## src/rtl/dsamp_sched.sv

```systemverilog
`default_nettype none
// ============================================================================
// Module   : dsamp_sched
// Purpose  : Frame/line scheduler for the downsample datapath. Decimates the
//            input pixel stream into write strobes for the horizontal line
//            FIFO, then sequences one read burst per output line with output
//            frame timing (vsync pulse, href per line). The decimation factor
//            is sampled once per frame on the rising edge of in_vsync.
// Ports    : dsamp_clk, dsamp_rst_n (async, active low)
//            cfg_factor   - decimation shift 0..3 (1:1 .. 8:1, both axes)
//            in_vsync     - input frame sync, rising edge = frame start
//            in_href      - input line valid, one pixel per cycle
//            fifo_count   - line FIFO occupancy
//            fifo_full    - line FIFO full
//            wr_en        - FIFO write strobe (combinational, pixel-aligned)
//            rd_en        - FIFO read strobe (registered)
//            fifo_flush   - one-cycle FIFO clear on frame abort (registered)
//            out_vsync    - output frame sync (registered)
//            out_href     - output pixel valid, aligned to FIFO read data
//            frame_done   - one-cycle pulse after the last output line
//            ovf_err      - sticky dropped-pixel flag
// Options  : DSAMP_SCHED_OVF_EN - builds the ovf_err detector; when undefined
//            ovf_err is tied low.
// Revision : 1.0 - initial release
// ============================================================================
module dsamp_sched #(
    parameter int LINE_WIDTH  = 1280,
    parameter int FRAME_LINES = 720,
    parameter int CNT_W       = 12,
    parameter int VS_LEN      = 4,
    parameter int H_GAP       = 8
) (
    input  logic             dsamp_clk,
    input  logic             dsamp_rst_n,
    input  logic [1:0]       cfg_factor,
    input  logic             in_vsync,
    input  logic             in_href,
    input  logic [CNT_W-1:0] fifo_count,
    input  logic             fifo_full,
    output logic             wr_en,
    output logic             rd_en,
    output logic             fifo_flush,
    output logic             out_vsync,
    output logic             out_href,
    output logic             frame_done,
    output logic             ovf_err
);

    localparam logic [CNT_W-1:0] c_line_w   = CNT_W'(LINE_WIDTH);
    localparam logic [CNT_W-1:0] c_frame_h  = CNT_W'(FRAME_LINES);
    localparam logic [CNT_W-1:0] c_vs_last  = CNT_W'(VS_LEN - 1);
    localparam logic [CNT_W-1:0] c_gap_last = CNT_W'(H_GAP - 1);
    localparam logic [CNT_W-1:0] c_one      = CNT_W'(1);

    typedef enum logic [2:0] {
        ST_IDLE  = 3'd0,
        ST_VSYNC = 3'd1,
        ST_WAIT  = 3'd2,
        ST_BURST = 3'd3,
        ST_GAP   = 3'd4
    } state_t;

    // ------------------------------------------------------------------
    // Input edge detection
    // ------------------------------------------------------------------
    logic r_vsync_d;
    logic r_href_d;
    logic w_vsync_rise;
    logic w_href_fall;

    assign w_vsync_rise = in_vsync & ~r_vsync_d;
    assign w_href_fall  = ~in_href & r_href_d;

    // ------------------------------------------------------------------
    // Per-frame configuration and input-side pixel position
    // ------------------------------------------------------------------
    logic [1:0]       r_f;
    logic [CNT_W-1:0] r_out_w;
    logic [CNT_W-1:0] r_out_h;
    logic [CNT_W-1:0] r_col;
    logic [CNT_W-1:0] r_row;
    logic [CNT_W-1:0] w_mask;
    logic             w_keep;

    always_ff @(posedge dsamp_clk or negedge dsamp_rst_n) begin
        if (!dsamp_rst_n) begin
            r_vsync_d <= 1'b0;
            r_href_d  <= 1'b0;
            r_f       <= 2'd0;
            r_out_w   <= '0;
            r_out_h   <= '0;
            r_col     <= '0;
            r_row     <= '0;
        end else begin
            r_vsync_d <= in_vsync;
            r_href_d  <= in_href;
            if (w_vsync_rise) begin
                // Factor is frozen for the whole frame from this point.
                r_f     <= cfg_factor;
                r_out_w <= c_line_w >> cfg_factor;
                r_out_h <= c_frame_h >> cfg_factor;
                r_col   <= '0;
                r_row   <= '0;
            end else begin
                r_col <= in_href ? (r_col + c_one) : '0;
                if (w_href_fall) begin
                    r_row <= r_row + c_one;
                end
            end
        end
    end

    // Keep the last pixel of every 2^f column group on the first row of
    // every 2^f row group; with f=0 the mask is empty and every pixel is kept.
    assign w_mask = (c_one << r_f) - c_one;
    assign w_keep = ((r_row & w_mask) == '0) && ((r_col & w_mask) == w_mask);
    assign wr_en  = in_href & w_keep & ~fifo_full;

    // ------------------------------------------------------------------
    // Read sequencer
    // ------------------------------------------------------------------
    state_t           r_state;
    state_t           w_state_nxt;
    logic [CNT_W-1:0] r_cnt;
    logic [CNT_W-1:0] w_cnt_nxt;
    logic [CNT_W-1:0] r_line;
    logic [CNT_W-1:0] w_line_nxt;
    logic             w_done_nxt;
    logic             w_abort;

    always_ff @(posedge dsamp_clk or negedge dsamp_rst_n) begin
        if (!dsamp_rst_n) begin
            r_state <= ST_IDLE;
            r_cnt   <= '0;
            r_line  <= '0;
        end else begin
            r_state <= w_state_nxt;
            r_cnt   <= w_cnt_nxt;
            r_line  <= w_line_nxt;
        end
    end

    always_comb begin
        w_state_nxt = r_state;
        w_cnt_nxt   = r_cnt;
        w_line_nxt  = r_line;
        w_done_nxt  = 1'b0;
        w_abort     = 1'b0;
        if (w_vsync_rise) begin
            // A new frame start always wins; outside IDLE it aborts the
            // frame in flight and suppresses its frame_done.
            w_state_nxt = ST_VSYNC;
            w_cnt_nxt   = '0;
            w_line_nxt  = '0;
            w_abort     = (r_state != ST_IDLE);
        end else begin
            case (r_state)
                ST_IDLE: begin
                end
                ST_VSYNC: begin
                    if (r_cnt == c_vs_last) begin
                        w_state_nxt = ST_WAIT;
                        w_cnt_nxt   = '0;
                    end else begin
                        w_cnt_nxt = r_cnt + c_one;
                    end
                end
                ST_WAIT: begin
                    if (fifo_count >= r_out_w) begin
                        w_state_nxt = ST_BURST;
                        w_cnt_nxt   = '0;
                    end
                end
                ST_BURST: begin
                    if (r_cnt == (r_out_w - c_one)) begin
                        w_cnt_nxt  = '0;
                        w_line_nxt = r_line + c_one;
                        if ((r_line + c_one) == r_out_h) begin
                            w_state_nxt = ST_IDLE;
                            w_done_nxt  = 1'b1;
                        end else begin
                            w_state_nxt = ST_GAP;
                        end
                    end else begin
                        w_cnt_nxt = r_cnt + c_one;
                    end
                end
                ST_GAP: begin
                    if (r_cnt == c_gap_last) begin
                        w_state_nxt = ST_WAIT;
                        w_cnt_nxt   = '0;
                    end else begin
                        w_cnt_nxt = r_cnt + c_one;
                    end
                end
                default: begin
                    w_state_nxt = ST_IDLE;
                    w_cnt_nxt   = '0;
                end
            endcase
        end
    end

    // ------------------------------------------------------------------
    // Registered outputs. rd_en follows the next-state so it is high in
    // exactly the BURST cycles; out_vsync follows the current state, which
    // places it two cycles after the in_vsync rising edge.
    // ------------------------------------------------------------------
    logic r_rd_en;
    logic r_flush;
    logic r_out_vsync;
    logic r_out_href;
    logic r_frame_done;

    always_ff @(posedge dsamp_clk or negedge dsamp_rst_n) begin
        if (!dsamp_rst_n) begin
            r_rd_en      <= 1'b0;
            r_flush      <= 1'b0;
            r_out_vsync  <= 1'b0;
            r_out_href   <= 1'b0;
            r_frame_done <= 1'b0;
        end else begin
            r_rd_en      <= (w_state_nxt == ST_BURST);
            r_flush      <= w_abort;
            r_out_vsync  <= (r_state == ST_VSYNC);
            r_out_href   <= r_rd_en;   // FIFO read data arrives one cycle later
            r_frame_done <= w_done_nxt;
        end
    end

    assign rd_en      = r_rd_en;
    assign fifo_flush = r_flush;
    assign out_vsync  = r_out_vsync;
    assign out_href   = r_out_href;
    assign frame_done = r_frame_done;

    // ------------------------------------------------------------------
    // Dropped-pixel detection
    // ------------------------------------------------------------------
`ifdef DSAMP_SCHED_OVF_EN
    logic r_ovf;

    always_ff @(posedge dsamp_clk or negedge dsamp_rst_n) begin
        if (!dsamp_rst_n) begin
            r_ovf <= 1'b0;
        end else if (w_vsync_rise) begin
            r_ovf <= 1'b0;
        end else if (in_href & w_keep & fifo_full) begin
            r_ovf <= 1'b1;
        end
    end

    assign ovf_err = r_ovf;
`else
    assign ovf_err = 1'b0;
`endif

endmodule

`default_nettype wire
```

## config.mk

```make
export PLATFORM = asap7
export DESIGN_NAME = dsamp_sched
export DESIGN_NICKNAME = d
export VERILOG_FILES = /design/src/rtl/dsamp_sched.sv
export SDC_FILE = /design/constraint.sdc
export NUM_CORES = 1
export LEC_CHECK = 0
export BUFFER_PORTS_ARGS = -buffer_cell BUFx2_ASAP7_75t_R
export CORE_MARGIN = 1.5
export CORE_UTILIZATION = 56
export CORNER = TC
export DETAILED_ROUTE_END_ITERATION = 12
export PLACE_DENSITY_LB_ADDON = 0.1
export SLEW_MARGIN = 20
export SYNTH_ARGS = -nofsm -noshare
export SYNTH_HDL_FRONTEND = slang
export SYNTH_SLANG_ARGS = --single-unit
```

## constraint.sdc

```tcl
# times in ps, capacitances in fF
create_clock -name dsamp_clk -period 792 [get_ports dsamp_clk]
set_clock_uncertainty 10 [all_clocks]
set_input_delay 118.8 -clock dsamp_clk [delete_from_list [all_inputs] [get_ports dsamp_clk]]
set_output_delay 118.8 -clock dsamp_clk [all_outputs]
set_load 0.5 [all_outputs]
```

==> results.py <==
metrics = {
    "die": {
        "fp.dieW_um": 11.9,
        "start_util": 0.581,
        "die_h_um": 11.9,
        "rows": 32,
        "core_um2": 76.5,
        "ios": 26,
        "dieArea_um2": 142,
    },
    "synth": {
        "yosys_warnings": 1,
        "synth_ff_type": "DFFASRHQNx1",
        "synth-seq-area-share": 0.427,
        "syn_area_um2": 44.4,
        "syn_inst": 306,
        "synthTopCellsByArea": "DFFASRHQNx1 43%, XNOR2x2 5.4%, AND3x1 4.5%, OA211x2 3.7%, OR3x1 3.5%",
        "synth_top_cell_by_area": "DFFASRHQNx1",
        "ys_types": 33,
        "synth.ff_latch_count": 50,
        "ys_async_sr_fraction": 1.00,
        "synth.avg_cell_area_um2": 0.145,
        "yosysTopAreaCellShare": 0.427,
    },
    "route": {
        "drc": 0,
        "dr.pass1.iters": 2,
        "m2_length_um": 300,
        "drt_iter0_drc": 82,
        "vias": 2950,
        "wire_per_inst_um": 1.73,
        "vias_per_cell": 6.89,
        "wl_m3_um": 365,
        "maxUsedRoutingLayer": "M5",
        "m4_length_um": 56,
        "drt-total-wl_um": 741,
        "final_antenna_net_count": 0,
    },
    "power": {
        "swShare": 0.408,
        "pwr-share-clk": 0.214,
        "power.leakage_nw": 33.2,
        "power_density_mw_per_mm2": 3290,
        "internal_power_uw": 95.3,
        "combPwrFrac": 0.357,
        "irDropWorstVdd_mv": 1.15,
        "fin_total_pwr_uw": 161,
        "switching_power_uw": 65.6,
        "p_seq_frac": 0.430,
    },
    "sta": {
        "final.min_clock_period_ps": 432,
        "setup_tns_ps": 0,
        "hold_viol_final": 0,
        "setup_viol": 0,
        "tightest_slew_ps": 215,
        "rsz0062_at_grt": "no",
        "min_period_over_period": 0.545,
        "fmax_ghz": 2.32,
        "final_max_slew_viol_count": 0,
        "max_slew_margin": 0.327,
        "whs_ps": 37.4,
        "worst_slack_ps": 360,
    },
    "clock_tree": {
        "cts_setup_buffers": 0,
        "cts_hold_buf": 0,
        "cts_root_buf": "BUFx2",
        "cts_resized": 0,
        "clkLatencyLatePin_ps": 61,
        "cts_max_level": 2,
        "cts_tree": "done",
        "clk_pin_slew_ps": 52,
        "cts_buffers": 5,
        "cts_buffer_depth": 2,
        "clock_sinks": 50,
    },
    "critical_path": {
        "start_kind": "flip-flop",
        "crit_chain": "OA22x2 > AO222x2 > AO222x2 > AOI21x1 > OR5x1 > XOR2x2 > OA21x2",
        "crit_fanout": 24,
        "rr_worst_depth": 7,
        "cp_top_family": "compound AO/OA/AOI/OAI gates",
        "cp_slowest_cell": "DFFASRHQNx1",
        "critical_path_class": "reg2reg",
        "cp_num_buf_inv": 0,
        "critPathArrivalTime_ps": 466,
        "crit_path_end_kind": "flip-flop",
        "crit_required_ps": 826,
        "cpMostUsedCell": "AO222x2",
        "cp.depth": 7,
        "cpPeakStageDelay_ps": 98,
    },
    "final_layout": {
        "area_delta_synth_final_pct": 10.2,
        "nets": 382,
        "post-route-util": 0.640,
        "diodes": 0,
        "fin_cells": 428,
        "design_area_um2": 49.0,
        "layout_common_cells": "50 x DFFASRHQNx1, 50 x TIEHIx1, 29 x INVx1",
        "drive_gt1_frac": 0.280,
    },
    "min_path": {
        "hold_class": "reg2reg",
        "worstHoldPathCells": 1,
    },
    "global_routing": {
        "grtUsageTotal": 0.0667,
        "grt_pass1_vias": 2680,
        "grt-ovfl-total": 0,
        "grt_pass1_wl_um": 1230,
        "grt_max_degree": 51,
    },
    "placed_design": {
        "dpl.hpwl_um": 534,
        "port_buffers": 19,
        "gp_congestion": 0.522,
        "post-place-ws_ps": 334,
        "dp.cells": 420,
        "placed_cell_area_um2": 48.4,
    },
    "status": {
        "outcome": "complete, no violations",
    },
    "job": {
        "maxCapViolCount": 0,
    },
}
-- final timing paths --
path	to	slack [ps]	start
max	r_cnt[11]	360	r_out_w[6]
min	out_href	37	rd_en
max reg2reg	r_cnt[11]	360	r_out_w[6]
min reg2reg	out_href	37	rd_en
max in group asynchronous	r_out_w[5]	641	dsamp_rst_n
min in group asynchronous	r_row[0]	84	dsamp_rst_n
-- area by class of cell --
type | instances | area, um2
Tap cell | 64 | 1.87
Timing Repair Buffer | 20 | 1.47
Fill cell | 424 | 27.5
Tie cell | 51 | 2.23
Clock inverter | 3 | 0.248
Multi-Input combinational cell | 206 | 22.6
Clock buffer | 5 | 0.365
Sequential cell | 50 | 19.0
Inverter | 29 | 1.27
-- synth_stat cells (2+ instances only) --
cell type     n
NAND2x1      14
AO222x2       2
OAI21x1      13
NAND3x1       2
OR2x2         3
AOI211x1      3
AOI22x1       2
NOR2x1       12
DFFASRHQNx1  50
AOI21x1       8
OA211x2      14
AND3x1       23
OR3x1        18
OR4x1         6
XOR2x2        7
INVx1        29
OA21x2       15
XNOR2x2      15
BUFx6f        2
OR5x1         2
AND4x1       10
BUFx2        16
OA22x2        3
AO21x1       14
NOR3x1        4
AND2x2       12
-- flip-flops by register name, summed over array words and instances (netlist names), 2 cells and up --
signal and flops:
r_cnt 12, r_col 3, r_f 2, r_line 12
r_out_h 3, r_out_w 5, r_row 3, r_state 3
-- power by group through the flow --
stage	combinational, mW	sequential [mW]	clock, mW
2_1_floorplan	0.0524	0.0687	0
3_3_place_gp	0.0566	0.0710	0
3_5_place_dp	0.0576	0.0711	0
4_1_cts	0.0576	0.0691	0.0344
5_1_grt	0.0608	0.0698	0.0365
6_report	0.0574	0.0691	0.0344
-- kinds of logic after synthesis --
kind of cell    after synthesis  synth area share
compound gates               76             0.199
other cells                   2           0.00197
buf+inv                      48            0.0633
xor+xnor                     22            0.0794
flops                        50             0.427
simple gates                108             0.230
-- metal layers --
| layer | global-route usage | vias to the layer above |
|---|---|---|
| M7 | 0 | - |
| M6 | 0 | 0 |
| M5 | 0.0163 | 0 |
| M4 | 0.0196 | 17 |
| M3 | 0.133 | 116 |
| M2 | 0.156 | 1693 |
| M1 | - | 1124 |
Note: power is estimated with default switching activity, not from simulation.
